`config.mk`:
```
export PLATFORM = ihp-sg13g2
export DESIGN_NAME = seq_detect_ctrl_flat
export DESIGN_NICKNAME = d
export VERILOG_FILES = /design/src/rtl/seq_detect_ctrl_pkg.sv /design/src/rtl/seq_detect_ctrl_if.sv /design/src/rtl/seq_detect_ctrl_hex_to_seg7.sv /design/src/rtl/seq_detect_ctrl.sv /design/src/flat_wrapper.sv
export SDC_FILE = /design/constraint.sdc
export NUM_CORES = 1
export LEC_CHECK = 0
export BUFFER_PORTS_ARGS = -buffer_cell sg13g2_buf_2
export CAP_MARGIN = 20
export CORE_MARGIN = 20
export CORE_UTILIZATION = 30
export CTS_CLUSTER_SIZE = 6
export DETAILED_ROUTE_END_ITERATION = 8
export PLACE_DENSITY = 0.56
export SLEW_MARGIN = 30
export SYNTH_ARGS = -nofsm -noshare
export SYNTH_HDL_FRONTEND = slang
export SYNTH_HIERARCHICAL = 1
export SYNTH_SLANG_ARGS = --single-unit
export TNS_END_PERCENT = 1
```
`constraint.sdc`:
```
create_clock -name clk -period 2.5 [get_ports clk]
set_clock_uncertainty 0.2 [all_clocks]
set_input_delay 0.125 -clock clk [delete_from_list [all_inputs] [get_ports clk]]
set_output_delay 0.125 -clock clk [all_outputs]
set_load 0.01 [all_outputs]
```
`src/rtl/seq_detect_ctrl_pkg.sv`:
```
// Shared types and constants for the sequence-detector controller.
// Holds the FSM state encoding and the 7-segment glyph table (gfedcba, active-high).
package seq_ctrl_pkg;

  typedef enum logic {
    S_IDLE  = 1'b0,
    S_ARMED = 1'b1
  } state_t;

  localparam logic [6:0] SEG_DASH = 7'h40;

  localparam logic [6:0] SEG_GLYPH [16] = '{
    7'h3F, 7'h06, 7'h5B, 7'h4F, 7'h66, 7'h6D, 7'h7D, 7'h07,
    7'h7F, 7'h6F, 7'h77, 7'h7C, 7'h39, 7'h5E, 7'h79, 7'h71
  };

endpackage

```
`src/rtl/seq_detect_ctrl_if.sv`:
```
// Control/data/display bundle between the tile pins and the sequence detector.
// The master drives serial data, configuration and control pulses; the slave returns status and segments.
interface seq_detect_ctrl_if #(
  parameter int unsigned MAX_LEN = 8,
  parameter int unsigned LEN_W   = $clog2(MAX_LEN)
);
  logic               x;
  logic               x_valid;
  logic               cfg_load;
  logic [MAX_LEN-1:0] cfg_pattern;
  logic [LEN_W-1:0]   cfg_len;
  logic               arm;
  logic               disarm;
  logic               clr_count;
  logic               armed;
  logic               match;
  logic [3:0]         count;
  logic [7:0]         seg;

  modport master (
    output x, x_valid, cfg_load, cfg_pattern, cfg_len, arm, disarm, clr_count,
    input  armed, match, count, seg
  );

  modport slave (
    input  x, x_valid, cfg_load, cfg_pattern, cfg_len, arm, disarm, clr_count,
    output armed, match, count, seg
  );
endinterface

```
`src/rtl/seq_detect_ctrl_hex_to_seg7.sv`:
```
// Combinational hex digit to 7-segment glyph lookup; the parent registers the result.
module hex_to_seg7
  import seq_ctrl_pkg::*;
(
  input  logic [3:0] val_i,
  output logic [6:0] seg_o
);
  assign seg_o = SEG_GLYPH[val_i];
endmodule

```
`src/rtl/seq_detect_ctrl.sv`:
```
// Programmable overlapping serial sequence detector with saturating hit count
// and a 7-segment display showing the count plus a stretched hit indicator.
module seq_detect_ctrl #(
  parameter int unsigned MAX_LEN     = 8,
  parameter int unsigned LEN_W       = $clog2(MAX_LEN),
  parameter int unsigned HOLD_CYCLES = 4
) (
  input  logic             clk,
  input  logic             reset,
  seq_detect_ctrl_if.slave bus
);
  import seq_ctrl_pkg::*;

  localparam int unsigned FILL_W = $clog2(MAX_LEN + 1);
  localparam int unsigned HOLD_W = $clog2(HOLD_CYCLES + 1);
  localparam logic [MAX_LEN-1:0] ONES = '1;

  state_t             state_q, state_d;
  logic               configured_q, configured_d;
  logic [MAX_LEN-1:0] pat_q, pat_d;
  logic [LEN_W-1:0]   len_q, len_d;
  logic [MAX_LEN-1:0] hist_q, hist_d;
  logic [FILL_W-1:0]  fill_q, fill_d;
  logic [3:0]         count_q, count_d;
  logic [HOLD_W-1:0]  hold_q, hold_d;
  logic               match_q, armed_q;
  logic [7:0]         seg_q;
  logic [MAX_LEN-1:0] shifted_c, mask_c;
  logic               hit_c;
  logic [6:0]         glyph_c;

  // Next-state, detection, counting and dp-hold logic
  always_comb begin
    state_d      = state_q;
    configured_d = configured_q;
    pat_d        = pat_q;
    len_d        = len_q;
    hist_d       = hist_q;
    fill_d       = fill_q;
    count_d      = count_q;
    hold_d       = hold_q;

    shifted_c = {hist_q[MAX_LEN-2:0], bus.x};
    mask_c    = ONES >> (LEN_W'(MAX_LEN - 1) - len_q);
    // A disarm in the same cycle wins over any sample, so it never reports a hit
    hit_c     = (state_q == S_ARMED) && !bus.disarm && bus.x_valid &&
                (fill_q >= FILL_W'(len_q)) && (((shifted_c ^ pat_q) & mask_c) == '0);

    case (state_q)
      S_IDLE: begin
        if (bus.cfg_load) begin
          pat_d        = bus.cfg_pattern;
          len_d        = bus.cfg_len;
          configured_d = 1'b1;
        end
        if (bus.arm && !bus.disarm && configured_q) state_d = S_ARMED;
      end
      S_ARMED: begin
        if (bus.disarm) begin
          state_d = S_IDLE;
          hist_d  = '0;
          fill_d  = '0;
        end else if (bus.x_valid) begin
          hist_d = shifted_c;
          fill_d = (fill_q == FILL_W'(MAX_LEN)) ? fill_q : fill_q + FILL_W'(1);
        end
      end
      default: state_d = S_IDLE;
    endcase

    if (bus.clr_count)                  count_d = 4'd0;
    else if (hit_c && count_q != 4'hF)  count_d = count_q + 4'd1;

    if (bus.disarm)          hold_d = '0;
    else if (hit_c)          hold_d = HOLD_W'(HOLD_CYCLES);
    else if (hold_q != '0)   hold_d = hold_q - HOLD_W'(1);
  end

  hex_to_seg7 u_glyph (
    .val_i (count_d),
    .seg_o (glyph_c)
  );

  always_ff @(posedge clk or posedge reset) begin
    if (reset) begin
      state_q      <= S_IDLE;
      configured_q <= 1'b0;
      pat_q        <= '0;
      len_q        <= '0;
      hist_q       <= '0;
      fill_q       <= '0;
      count_q      <= 4'd0;
      hold_q       <= '0;
      match_q      <= 1'b0;
      armed_q      <= 1'b0;
      seg_q        <= {1'b0, SEG_DASH};
    end else begin
      state_q      <= state_d;
      configured_q <= configured_d;
      pat_q        <= pat_d;
      len_q        <= len_d;
      hist_q       <= hist_d;
      fill_q       <= fill_d;
      count_q      <= count_d;
      hold_q       <= hold_d;
      match_q      <= hit_c;
      armed_q      <= (state_d == S_ARMED);
      seg_q        <= (state_d == S_ARMED) ? {(hold_d != '0), glyph_c} : {1'b0, SEG_DASH};
    end
  end

  assign bus.armed = armed_q;
  assign bus.match = match_q;
  assign bus.count = count_q;
  assign bus.seg   = seg_q;

endmodule

```
`src/flat_wrapper.sv`:
```
// flat-port wrapper written by rule: the top's interface ports become plain ports
module seq_detect_ctrl_flat import seq_ctrl_pkg::*;
#(
  parameter int unsigned MAX_LEN     = 8,
  parameter int unsigned LEN_W       = $clog2(MAX_LEN),
  parameter int unsigned HOLD_CYCLES = 4
)
  (clk, reset, bus_x, bus_x_valid, bus_cfg_load, bus_cfg_pattern, bus_cfg_len, bus_arm, bus_disarm, bus_clr_count, bus_armed, bus_match, bus_count, bus_seg);
  seq_detect_ctrl_if #(.MAX_LEN(MAX_LEN), .LEN_W(LEN_W)) bus_i ();
  input  logic clk;
  input  logic reset;
  input wire logic [$bits(bus_i.x)-1:0] bus_x;
  input wire logic [$bits(bus_i.x_valid)-1:0] bus_x_valid;
  input wire logic [$bits(bus_i.cfg_load)-1:0] bus_cfg_load;
  input wire logic [$bits(bus_i.cfg_pattern)-1:0] bus_cfg_pattern;
  input wire logic [$bits(bus_i.cfg_len)-1:0] bus_cfg_len;
  input wire logic [$bits(bus_i.arm)-1:0] bus_arm;
  input wire logic [$bits(bus_i.disarm)-1:0] bus_disarm;
  input wire logic [$bits(bus_i.clr_count)-1:0] bus_clr_count;
  output wire logic [$bits(bus_i.armed)-1:0] bus_armed;
  output wire logic [$bits(bus_i.match)-1:0] bus_match;
  output wire logic [$bits(bus_i.count)-1:0] bus_count;
  output wire logic [$bits(bus_i.seg)-1:0] bus_seg;
  assign bus_i.x = bus_x;
  assign bus_i.x_valid = bus_x_valid;
  assign bus_i.cfg_load = bus_cfg_load;
  assign bus_i.cfg_pattern = bus_cfg_pattern;
  assign bus_i.cfg_len = bus_cfg_len;
  assign bus_i.arm = bus_arm;
  assign bus_i.disarm = bus_disarm;
  assign bus_i.clr_count = bus_clr_count;
  assign bus_armed = bus_i.armed;
  assign bus_match = bus_i.match;
  assign bus_count = bus_i.count;
  assign bus_seg = bus_i.seg;
  seq_detect_ctrl #(.MAX_LEN(MAX_LEN), .LEN_W(LEN_W), .HOLD_CYCLES(HOLD_CYCLES)) u_core (.clk(clk), .reset(reset), .bus(bus_i));
endmodule
```
== Word level (Yosys, flattened, before mapping) ==
Memories as Yosys holds them, arrays and structs flattened.
Cells that the tools add are included.
Storage, ports and cells
  bits in registers: 40
  memory bits (read-only): 112
  output and inout bits: 14
  memories kept: 1
Memories
  (name not given): words 16, bits a word 7, read ports 1, clocked after Yosys merged registers in 0, write ports 0, RTL line seq_detect_ctrl_hex_to_seg7.sv:8  | assign seg_o = SEG_GLYPH[val_i];
Operators by class
  add/subtract/negate cells: 4
  $lt $le $gt $ge: 2
  eq/ne operators: 3
  shifts and indexed selects: 1
  multiplexer cells: 16
  bitwise operators: 4
  reduce and logical (&&, ||, !) cells: 15
Operators with widths (count)
  $mux 7: 4
  $mux 4: 5
  $mux 3: 3
  $add 4x1->4 const B: 2
  $and 8x8->8: 1
  $logic_not 8->1: 1
  $mux 8: 1
  $shr 8x3->8 const A: 1
  $xor 8x8->8: 1
  $logic_and 1x1->1: 7
  $reduce_bool 3->1: 2
  $ge 5x5->1 const B: 1
  $not 4->5: 1
  $eq 4x4->1 const B: 1
  $ge 4x3->1: 1
  $ne 4x4->1 const B: 1
  $reduce_and 2->1: 2
  $reduce_and 3->1: 1
  $sub 3x1->3 const B: 1
  $sub 3x3->3 const A: 1
  $mux 1: 2
  $ne 2x2->1 const B: 1
  $pmux 1 s2: 1
  $reduce_bool 2->1: 1
  other kinds (2): 2

== Logic depth before layout (Yosys ltp) ==
Gate-level depths: netlist of the first run.
  word-level depth: 13
  depth in mapped cells: 11
  gate-level depth less buffers: 10

== Hierarchy ==
The synthesis of the first run kept the hierarchy.
Modules (own cells, without submodules)
  seq_detect_ctrl: instances 1, cells an instance 165, area each 3223.8 µm², seq. area each 1959.6 µm²
  hex_to_seg7: instances 1, cells an instance 31, area each 348.3 µm², seq. area each 0.0 µm²

== Least setup slack after synthesis of the first run ==
No wires, ideal clock.
  path type: register to register
  start point: reg, netlist name u_core/bus.armed
  end point: reg u_core.seg_q[1], in the netlist u_core/bus.seg[1]
  arrival: 1714 ps
  data required time: 2183 ps
  path slack: 469 ps
  stages on the path, launching flop included: 10
  path buffers: 0
  cells stage by stage: dfrbpq_1 > and2_2 > and2_2 > and4_1 > nand3_1 > a221oi_1 > inv_1 > a21o_1 > a221oi_1 > and2_1
RTL lines
  to (signal assigned): RTL line seq_detect_ctrl.sv:96  | seg_q <= {1'b0, SEG_DASH};
  to (signal assigned): RTL line seq_detect_ctrl.sv:108  | seg_q <= (state_d == S_ARMED) ? {(hold_d != '0), glyph_c} : {1'b0, SEG_DASH};
  to (decl): RTL line seq_detect_ctrl.sv:27  | logic [7:0] seg_q;

== Worst setup path after layout of the first run ==
  start point: in bus_disarm
  end point: reg u_core.seg_q[1], in the netlist u_core/bus.seg[1]
On the way
  word-level cells in the longest chain between the ends: 13
  elaborated cells on any way between the ends: 18
  those cells by class: mux: 8; bitwise: 1; reduce/logical: 8; memory: 1
RTL lines
  from (decl): RTL line flat_wrapper.sv:18  | input wire logic [$bits(bus_i.disarm)-1:0] bus_disarm;
  $logic_not 1->1: RTL line seq_detect_ctrl.sv:46  | hit_c = (state_q == S_ARMED) && !bus.disarm && bus.x_valid &&
  $logic_and 1x1->1 (3 in a row): RTL line seq_detect_ctrl.sv:46
  $logic_and 1x1->1: RTL line seq_detect_ctrl.sv:47  | (fill_q >= FILL_W'(len_q)) && (((shifted_c ^ pat_q) & mask_c) == '0);
  $logic_and 1x1->1: RTL line seq_detect_ctrl.sv:72  | else if (hit_c && count_q != 4'hF) count_d = count_q + 4'd1;
  $mux 4: RTL line seq_detect_ctrl.sv:72
  $mux 4: RTL line seq_detect_ctrl.sv:71  | if (bus.clr_count) count_d = 4'd0;
  named net u_core.count_d[0]: RTL line seq_detect_ctrl.sv:24  | logic [3:0] count_q, count_d;
  $not 4->5 (implied by the code): RTL line seq_detect_ctrl_hex_to_seg7.sv:8
  $mem_v2 16x7
  $mux 7 (implied by the code) (2 in a row): RTL line seq_detect_ctrl_hex_to_seg7.sv:8
  named net u_core.glyph_c[1]: RTL line seq_detect_ctrl.sv:30  | logic [6:0] glyph_c;
  $mux 8: RTL line seq_detect_ctrl.sv:108
The timed path passes the listed nets, and every way through them passes these cells. The select of a mux whose other input is x is not followed.
A chain may end at the register's enable or synchronous reset.

==> metrics.cfg, run 1 <==
[sta]
fmax_ghz=0.4495
finalCriticalPeriod_ps=2224
fin_crit_sh=0.8898
maxSlewHeadroom=0.8295
fin_tns_setup_ps=0
hold_viol=0
tightest_slew_ps=427.4
rsz0062_at_grt=false
slew_viol_final=0
finalSetupViolations=0
fanout_violations=0

[global_route]
grt_max_degree=9
grt_util_metal3=0.06908
antenna_found_initial=0
grt_pass1_wl_mm=10.33
use_metal2=0.1051
busiest_layer=Metal2
grt_pass1_vias=1646
grt_util_metal4=0
grt_overflow=0
grt_usage=0.04250

[yosys]
synth.most_common_cell=dfrbpq_1
synth-main-ff-cell=dfrbpq_1
synth_nets=215
synth_comb_area_leader=simple AND/OR/NAND/NOR gates
synth-seq-area-share=0.5486
yosys.cell_types.count=29
synth_top_area_frac=0.5486
synth_compound_area_frac=0.1401
synth_area_um2=3573
synth_xor_area_frac=0.04063
ys_seq_elements=40
ys_top_cells_by_count=40 x dfrbpq_1, 19 x inv_1, 16 x o21ai_1
synth_simple_gate_area_frac=0.1656
post_synth_main_area_contributors=dfrbpq_1 55%, mux2_1 5.1%, o21ai_1 4.1%, a22oi_1 3.6%, inv_1 2.9%
synthMuxAreaShare=0.05079
syn_inst=196
yosysWarnings=5
post-synth-top-area-cell=dfrbpq_1
syn_avg_cell_area_um2=18.23

[floorplanning]
ios=33
die-area_um2=22240
die_h_um=149.1
nWellTaps=0
die_w_um=149.1
initial_core_util=0.3098
core_region_area_um2=11530
num_rows=28

[critical_path]
path_class=in2reg
endpoint_kind=flop
cp-start-kind=input pin
crit_buf_inv=4
critPathSlowestCell=a221oi_1
worstPathRequired_ps=2410
crit_family=compound AO/OA/AOI/OAI gates
arrival_ps=2140
r2r-start=u_core/len_q[0]
cp-startpoint=bus_disarm
cp_max_fo=8
path_cells=dlygate4sd3_1 > buf_2 > inv_1 > and2_2 > and4_1 > nand3_1 > a221oi_1 > inv_1 > a21o_1 > a221oi_1 > and2_1
slowest_delay_ps=440

[power_and_ir_drop]
combPwrFrac=0.120
switching_power_mw=0.2573
swShare=0.1801
power.total_mw=1.429
p_int_mw=1.171
power_frac_clock=0.190
ir_drop_v=0.002179
p_leak_nw=469.3
power_density_nw_per_um2=334.3
p_seq_frac=0.690

[detailed_routing]
drt-total-wl_mm=6.554
ant_nets=0
first_pass_iters=4
drt_iter0_drc=88
wl_per_cell_um=24.92
drcViolationCount=0
via_count=1579
avgViaCountPerCell=6.004

[finish]
area.growth.synth_to_final_pct=19.60
num-fill-cells=756
fin_nets=284
drive_gt1_frac=0.1711
antenna_cells=0

[clocking]
cts_resized=0
cts_tree=built
clk_pin_slew_worst_paths_ps=40
clock_latency_ps=230
cts_setup_buffers=0
cts_max_path_buffers=2
cts_hold_buf=15
cts_sinks=40
cts_htree_levels=3
cts_buffers=9
cts-root-buf=buf_4

[min_path]
holdCritStartpoint=bus_arm
worstHoldPathType=in2reg

[placed_design]
dp_hpwl_mm=5.114
gp_congestion=0.4862
portBuffers=32

[run]
drv_cap=0

[run_status]
outcome=finished, final reports clean

flip-flops by register name, indices dropped and copies added, names as in the netlist:
register and count:
u_core/len_q 3, u_core/bus.armed 1, u_core/hist_q 7, u_core/bus.seg 8, u_core/fill_q 4, u_core/pat_q 8, u_core/bus.match 1, u_core/hold_q 3
u_core/configured_q 1, u_core/bus.count 4
power groups by stage:
stage               registers (mW)  logic [mW]  clock network [mW]
CTS                          0.987       0.172               0.280
global route                 0.993       0.192               0.302
floorplan                    0.982       0.106                   0
detailed placement           0.997       0.149                   0
global placement             0.996       0.150                   0
finish                       0.985       0.172               0.272
kinds of logic (layout without fill, tap and decap cells):
logic type                Yosys count  count (layout)
buffers and inverters              24              91
xor gates and xnor gates           10              10
and+or+nand+nor                    65              65
AOI/OAI and AO/OA                  47              47
DFF                                40              40
muxes                              10              10
worst register-to-register path: stages, from the launching register on:
cell	delay [ps]
dfrbpq_1	230
or3_1	170
a22oi_1	80
and4_1	210
nand3_1	200
a221oi_1	440
inv_1	150
a21o_1	140
a221oi_1	120
and2_1	110
path summary, 6_finish.rpt:
| path | slack [ps] | endpoint | cells past startpoint |
|---|---|---|---|
| max in group asynchronous | 1210 | u_core/hist_q[3] | 5 |
| worst max-delay path | 280 | u_core/bus.seg[1] | 11 |
| worst min-delay path | 2 | u_core/bus.armed | 3 |
| worst min register to register | 110 | u_core/hold_q[0] | 1 |
| min in group asynchronous | 380 | u_core/bus.seg[0] | 3 |
| worst max register to register | 340 | u_core/bus.seg[1] | 9 |
stage by stage:
stage	utilization	setup WS [ps]	instances	area, um2	hold slack (ps)
after floorplan	-	469.1	196	3573	14.49
after global placement	0.3365	383.1	238	3881	91.82
after detailed placement	0.3365	327.6	238	3881	89.74
after CTS	0.3691	261.1	262	4257	0.3263
after global routing	0.3705	93.97	263	4273	9.271
final	0.3705	275.5	263	4273	1.709
cell type report:
cell class,instances,area (um2),area share
flip-flops and latches,40,1960,0.4586
inverters,20,110.7,0.02590
clock buffers,9,130.6,0.03057
multi-input cells,132,1419,0.3321
repair buffers,62,653.2,0.1529
layout by cell type, fill, tap and decap left out, types with 8 or more instances in the layout:
cell	netlist	routed
buf_4	0	9
inv_1	19	19
dlygate4sd3_1	0	16
o21ai_1	16	16
a21oi_1	8	8
nand2_1	9	9
dfrbpq_1	40	40
buf_1	2	14
buf_2	0	32
mux2_1	10	10
and2_1	9	9
a22oi_1	12	12
nor2_1	11	11
per-layer routing:
layer	share of wire	wire, um	up-vias
Metal1	-	-	859
Metal2	0.53	3488	695
Metal3	0.45	2928	25
Metal4	0.021	138	0
Metal5	0	0	-
No activity file was read; power rests on OpenSTA's default activity.
==> run 2: changes to the inputs <==
--- a/config.mk
+++ b/config.mk
@@ -5,13 +5,13 @@
 export SDC_FILE = /design/constraint.sdc
 export NUM_CORES = 1
 export LEC_CHECK = 0
-export BUFFER_PORTS_ARGS = -buffer_cell sg13g2_buf_2
 export CAP_MARGIN = 20
-export CORE_MARGIN = 20
-export CORE_UTILIZATION = 30
+export CORE_MARGIN = 25
+export CORE_UTILIZATION = 40
 export CTS_CLUSTER_SIZE = 6
 export DETAILED_ROUTE_END_ITERATION = 8
-export PLACE_DENSITY = 0.56
+export DONT_BUFFER_PORTS = 1
+export PLACE_DENSITY = 0.64
 export SLEW_MARGIN = 30
 export SYNTH_ARGS = -nofsm -noshare
 export SYNTH_HDL_FRONTEND = slang
==> run 2 against run 1 <==
Final cell count down 8.4%. Clock power about the same. Register-to-register slack improved by 60 ps. Global-route usage up 0.30 points. Die area decreased by 6.1%. Non-clock buffer count is 22 lower. Critical endpoint is now u_core/bus.seg[4].
==> metrics.cfg, run 2 (synthesized netlist as in run 1, its figures left out) <==
[run_status]
outcome=finished, final reports clean

[sta]
tightest_slew_ps=445.3
slew_viol_final=0
fanout_violations=0
rsz0062_at_grt=false
fmax_ghz=0.4472
hold_viol=0
holdWs_ps=36.84
maxSlewHeadroom=0.8224
finalCriticalPeriod_ps=2236
fin_crit_sh=0.8944
finalSetupViolations=0
fin_tns_setup_ps=0

[power_and_ir_drop]
power.total_mw=1.415
power_density_nw_per_um2=344.0
ir_drop_v=0.001985
p_leak_nw=296.2

[detailed_routing]
first_pass_iters=4
ant_nets=0
drt-total-wl_mm=6.627
wl_per_cell_um=27.50
drt_iter0_drc=144
metal2_length_mm=3.721
via_count=1557
dr_wl_metal3_mm=2.810
drcViolationCount=0
metal4_length_um=94
avgViaCountPerCell=6.461

[floorplanning]
die_w_um=144.5
initial_core_util=0.4207
nWellTaps=0
num_rows=24
die_h_um=144.5
core_region_area_um2=8491
die-area_um2=20880
ios=33

[critical_path]
cp_max_fo=8
path_class=in2reg
worstPathRequired_ps=2410
arrival_ps=2150
endpoint_kind=flop
cp-start-kind=input pin

[finish]
fin_nets=262
area.growth.synth_to_final_pct=15.13
layout_common_cells=40 x dfrbpq_1, 22 x dlygate4sd3_1, 19 x inv_1
antenna_cells=0
final_core_util=0.4844
drive_gt1_frac=0.06224
final_common_cell=dfrbpq_1

[global_route]
grt_usage=0.04551
grt_pass1_vias=1549
grt_overflow=0
grt_max_degree=14
antenna_found_initial=0
grt_pass1_wl_mm=10.38

[clocking]
cts_tree=built
clock_latency_ps=230
cts-root-buf=buf_4
cts_sinks=40
clk_pin_slew_worst_paths_ps=40
cts_resized=0
cts_htree_levels=3
cts_buffers=9
cts_max_path_buffers=2

[min_path]
worstHoldPathType=in2reg

[placed_design]
portBuffers=0
dp_hpwl_mm=4.786
gp_congestion=0.4763

[run]
drv_cap=0

==> run 2: metrics by stage <==
step | area [um2] | setup slack [ps] | std cells
5_1_grt | 4113 | 131.5 | 241
4_1_cts | 4068 | 159.1 | 235
2_1_floorplan | 3573 | 469.1 | 196
6_report | 4113 | 263.9 | 241
3_3_place_gp | 3578 | 377.3 | 204
3_5_place_dp | 3578 | 337.3 | 204
==> run 2: what timing repair did <==
| item | CTS | global route |
|---|---|---|
| setup endpoints to repair | 0 | 1 |
| endpoints found under the hold margin | 43 | 0 |
| setup buffers | 0 | 4 |
| hold buffers | 22 | 0 |
==> run 2: cell type report <==
class | count | area [um2]
inverter | 20 | 110.7
timing repair buffer | 40 | 493.5
sequential | 40 | 1960
multi-input combinational | 132 | 1419
clock buffer | 9 | 130.6
fill | 487 | 4378
==> run 2: final timing paths <==
check	cells past startpoint	from	slack (ps)	to
setup / recovery	12	bus_disarm	260	u_core/bus.seg[4]
hold / removal	3	bus_clr_count	40	u_core/bus.count[3]
setup reg to reg	10	u_core/len_q[1]	400	u_core/bus.seg[4]
hold reg to reg	1	u_core/hold_q[0]	100	u_core/hold_q[0]
max in group asynchronous	4	reset	1180	u_core/hist_q[3]
min in group asynchronous	2	reset	340	u_core/hold_q[2]
==> run 2: layer usage <==
layer,share of wire,up-vias,GRT usage
Metal4,0.014,0,0
Metal5,0,-,0
Metal1,-,813,-
Metal2,0.56,716,0.1237
Metal3,0.42,28,0.06513
==> run 2: critical path, stage by stage <==
cell	delay [ps]
dlygate4sd3_1	370
buf_1	160
inv_1	70
and2_2	140
and4_1	190
nand4_1	160
a221oi_1	440
buf_1	190
nand2b_1	80
a21oi_1	70
a21oi_1	70
and2_1	90
==> run 2: report_power, final <==
group	switching (mW)	total, mW	internal [mW]
clock	0.137	0.269	0.132
sequential	0.0437	0.985	0.941
combinational	0.0717	0.162	0.0901
total	0.252	1.42	1.16
==> run 3: changes to the inputs <==
--- a/config.mk
+++ b/config.mk
@@ -15,6 +15,5 @@
 export SLEW_MARGIN = 30
 export SYNTH_ARGS = -nofsm -noshare
 export SYNTH_HDL_FRONTEND = slang
-export SYNTH_HIERARCHICAL = 1
 export SYNTH_SLANG_ARGS = --single-unit
 export TNS_END_PERCENT = 1
==> run 3 against run 2 <==
Non-clock buffer count down 1. Clock power is 3% lower. Register-to-register slack improved by 200 ps. First-iteration DRC count fell by 28%. Sequential power down 5.0%. Routed wire length increased by 3.7%. Via count up 7.1%. Synthesized cell count is 16% higher. Cell area increased by 5.0%. Critical endpoint is now u_core.bus.seg[6]. Largest power group unchanged.
==> metrics.cfg, run 3 <==
[clocking]
clock_latency_ps=220
cts_max_path_buffers=2
cts_buffers=9
cts_htree_levels=3
clk_pin_slew_worst_paths_ps=40
cts_sinks=40
cts_tree=built
cts_hold_buf=18
cts_setup_buffers=0
cts_resized=0
cts-root-buf=buf_4

[critical_path]
crit_top_cell=buf_1
slowest_delay_ps=380
arrival_ps=1850
r2r-start=u_core.state_q
crit_buf_inv=3
critPathSlowestCell=dlygate4sd3_1
path_class=in2reg
crit_family=simple AND/OR/NAND/NOR gates
cp.depth=9
endpoint_kind=flop
rr_endpoint=u_core.bus.seg[6]
ff2ff_path_depth=7
worstPathRequired_ps=2380
reg2reg_slack_ps=600
cp_max_fo=8
path_cells=dlygate4sd3_1 > buf_1 > nor2b_2 > and2_1 > nand4_1 > or3_1 > buf_1 > mux2_2 > a221oi_1
cp-start-kind=input pin

[min_path]
worstHoldPathType=in2reg
min_to=u_core.fill_q[0]
min_path_cells=3
holdCritStartpoint=bus_disarm

[global_route]
use_metal2=0.1028
antenna_found_initial=0
grt_util_metal3=0.07489
busiest_layer=Metal2
grt_max_degree=11
grt_util_metal4=0
grt_pass1_vias=1734
grt_usage=0.04371
grt_pass1_wl_mm=10.84
grt_overflow=0

[run]
drv_cap=0

[yosys]
synth-seq-area-share=0.4885
post_synth_main_area_contributors=dfrbpq_1 49%, mux2_1 4.5%, a21oi_1 4.3%, o21ai_1 3.6%, nand2_1 3.3%
synth_nets=246
syn_avg_cell_area_um2=17.67
post-synth-top-area-cell=dfrbpq_1
synth-main-ff-cell=dfrbpq_1
synth.most_common_cell=dfrbpq_1
ys_top_cells_by_count=40 x dfrbpq_1, 19 x a21oi_1, 18 x nand2_1
ys_seq_elements=40
yosysWarnings=1
synth_area_um2=4012
synth_top_area_frac=0.4885
syn_inst=227
yosys.cell_types.count=33

[detailed_routing]
drt_iter0_drc=103
wl_per_cell_um=26.32
ant_nets=0
first_pass_iters=4
avgViaCountPerCell=6.387
drcViolationCount=0
via_count=1667
drt-total-wl_mm=6.869

[power_and_ir_drop]
power_density_nw_per_um2=302.6
p_leak_nw=362.1
ir_drop_v=0.004521

[floorplanning]
num_rows=26
die_w_um=150.1
core_region_area_um2=9765
die_h_um=150.1
initial_core_util=0.4108
nWellTaps=0
die-area_um2=22540
ios=33

[sta]
fin_ws_ps=522.7
tightest_slew_ps=352.4
fanout_violations=0
maxSlewHeadroom=0.8595
finalCriticalPeriod_ps=1977
fmax_ghz=0.5058
finalSetupViolations=0
holdWs_ps=19.86
slew_viol_final=0
fin_tns_setup_ps=0
rsz0062_at_grt=false
hold_viol=0
fin_crit_sh=0.7909

[finish]
final_core_util=0.4424
fin_nets=282
antenna_cells=0
num-fill-cells=592
final_common_cell=dfrbpq_1
drive_gt1_frac=0.08046
layout_common_cells=40 x dfrbpq_1, 19 x a21oi_1, 19 x dlygate4sd3_1
area.growth.synth_to_final_pct=7.689

[placed_design]
dp_hpwl_mm=5.122
gp_congestion=0.5014
portBuffers=0
post-place-ws_ps=603.1

[run_status]
outcome=finished, final reports clean

[run 3: changes by cell type in the layout (fill, tap and decap cells not counted), moves of 4 or more]
cell | before | now
and2_1 | 9 | 4
nand3_1 | 4 | 14
nand2_1 | 9 | 18
nor2_1 | 11 | 6
mux2_2 | 0 | 4
a21oi_1 | 8 | 19
[run 3: area by class of cell]
| class | count | area (um2) | share of cell area |
|---|---|---|---|
| clock buffer | 9 | 130.6 | 0.03024 |
| multi-input combinational | 155 | 1658 | 0.3839 |
| inverter | 18 | 112.5 | 0.02604 |
| timing repair buffer | 39 | 459.0 | 0.1063 |
| sequential | 40 | 1960 | 0.4536 |
[run 3: logic make-up after synthesis]
logic type | share of synthesized area
AO/OA/AOI/OAI | 0.1352
XOR/XNOR | 0.03980
buffers and inverters | 0.09815
flip-flops | 0.4885
multiplexers | 0.06513
AND/OR/NAND/NOR | 0.1732
[run 3: worst max path at each step]
stage / end / start / slack (ps)
2_1_floorplan: u_core.bus.count[2] / u_core.state_q / 950
3_3_place_gp: u_core.bus.count[2] / u_core.state_q / 680
3_5_place_dp: u_core.bus.seg[6] / u_core.state_q / 600
4_1_cts: u_core.bus.seg[6] / bus_disarm / 570
5_1_grt: u_core.bus.seg[1] / bus_disarm / 420
6_report: u_core.bus.seg[6] / bus_disarm / 520
[run 3: tightest hold or removal path: stages]
cell and delay, ps:
o21ai_1 160, nand2_1 80, o21ai_1 40
[run 3: metal layers]
metal / part of all wire / wire length [um] / up-vias
Metal4: 0.011 / 78 / 0
Metal1: - / - / 892
Metal5: 0 / 0 / -
Metal2: 0.51 / 3493 / 754
Metal3: 0.48 / 3298 / 21
[run 3: report_power, final]
part | switching, mW | internal (mW)
logic | 0.0483 | 0.0604
registers | 0.0251 | 0.911
clock network | 0.131 | 0.132
[run 3: metrics by stage]
| step | area (um2) | power, mW | cells |
|---|---|---|---|
| 2_1_floorplan | 4012 | 1.016 | 227 |
| 3_3_place_gp | 3865 | 1.031 | 231 |
| 3_5_place_dp | 3865 | 1.034 | 231 |
| 4_1_cts | 4289 | 1.318 | 258 |
| 5_1_grt | 4320 | 1.361 | 261 |
| 6_report | 4320 | 1.307 | 261 |
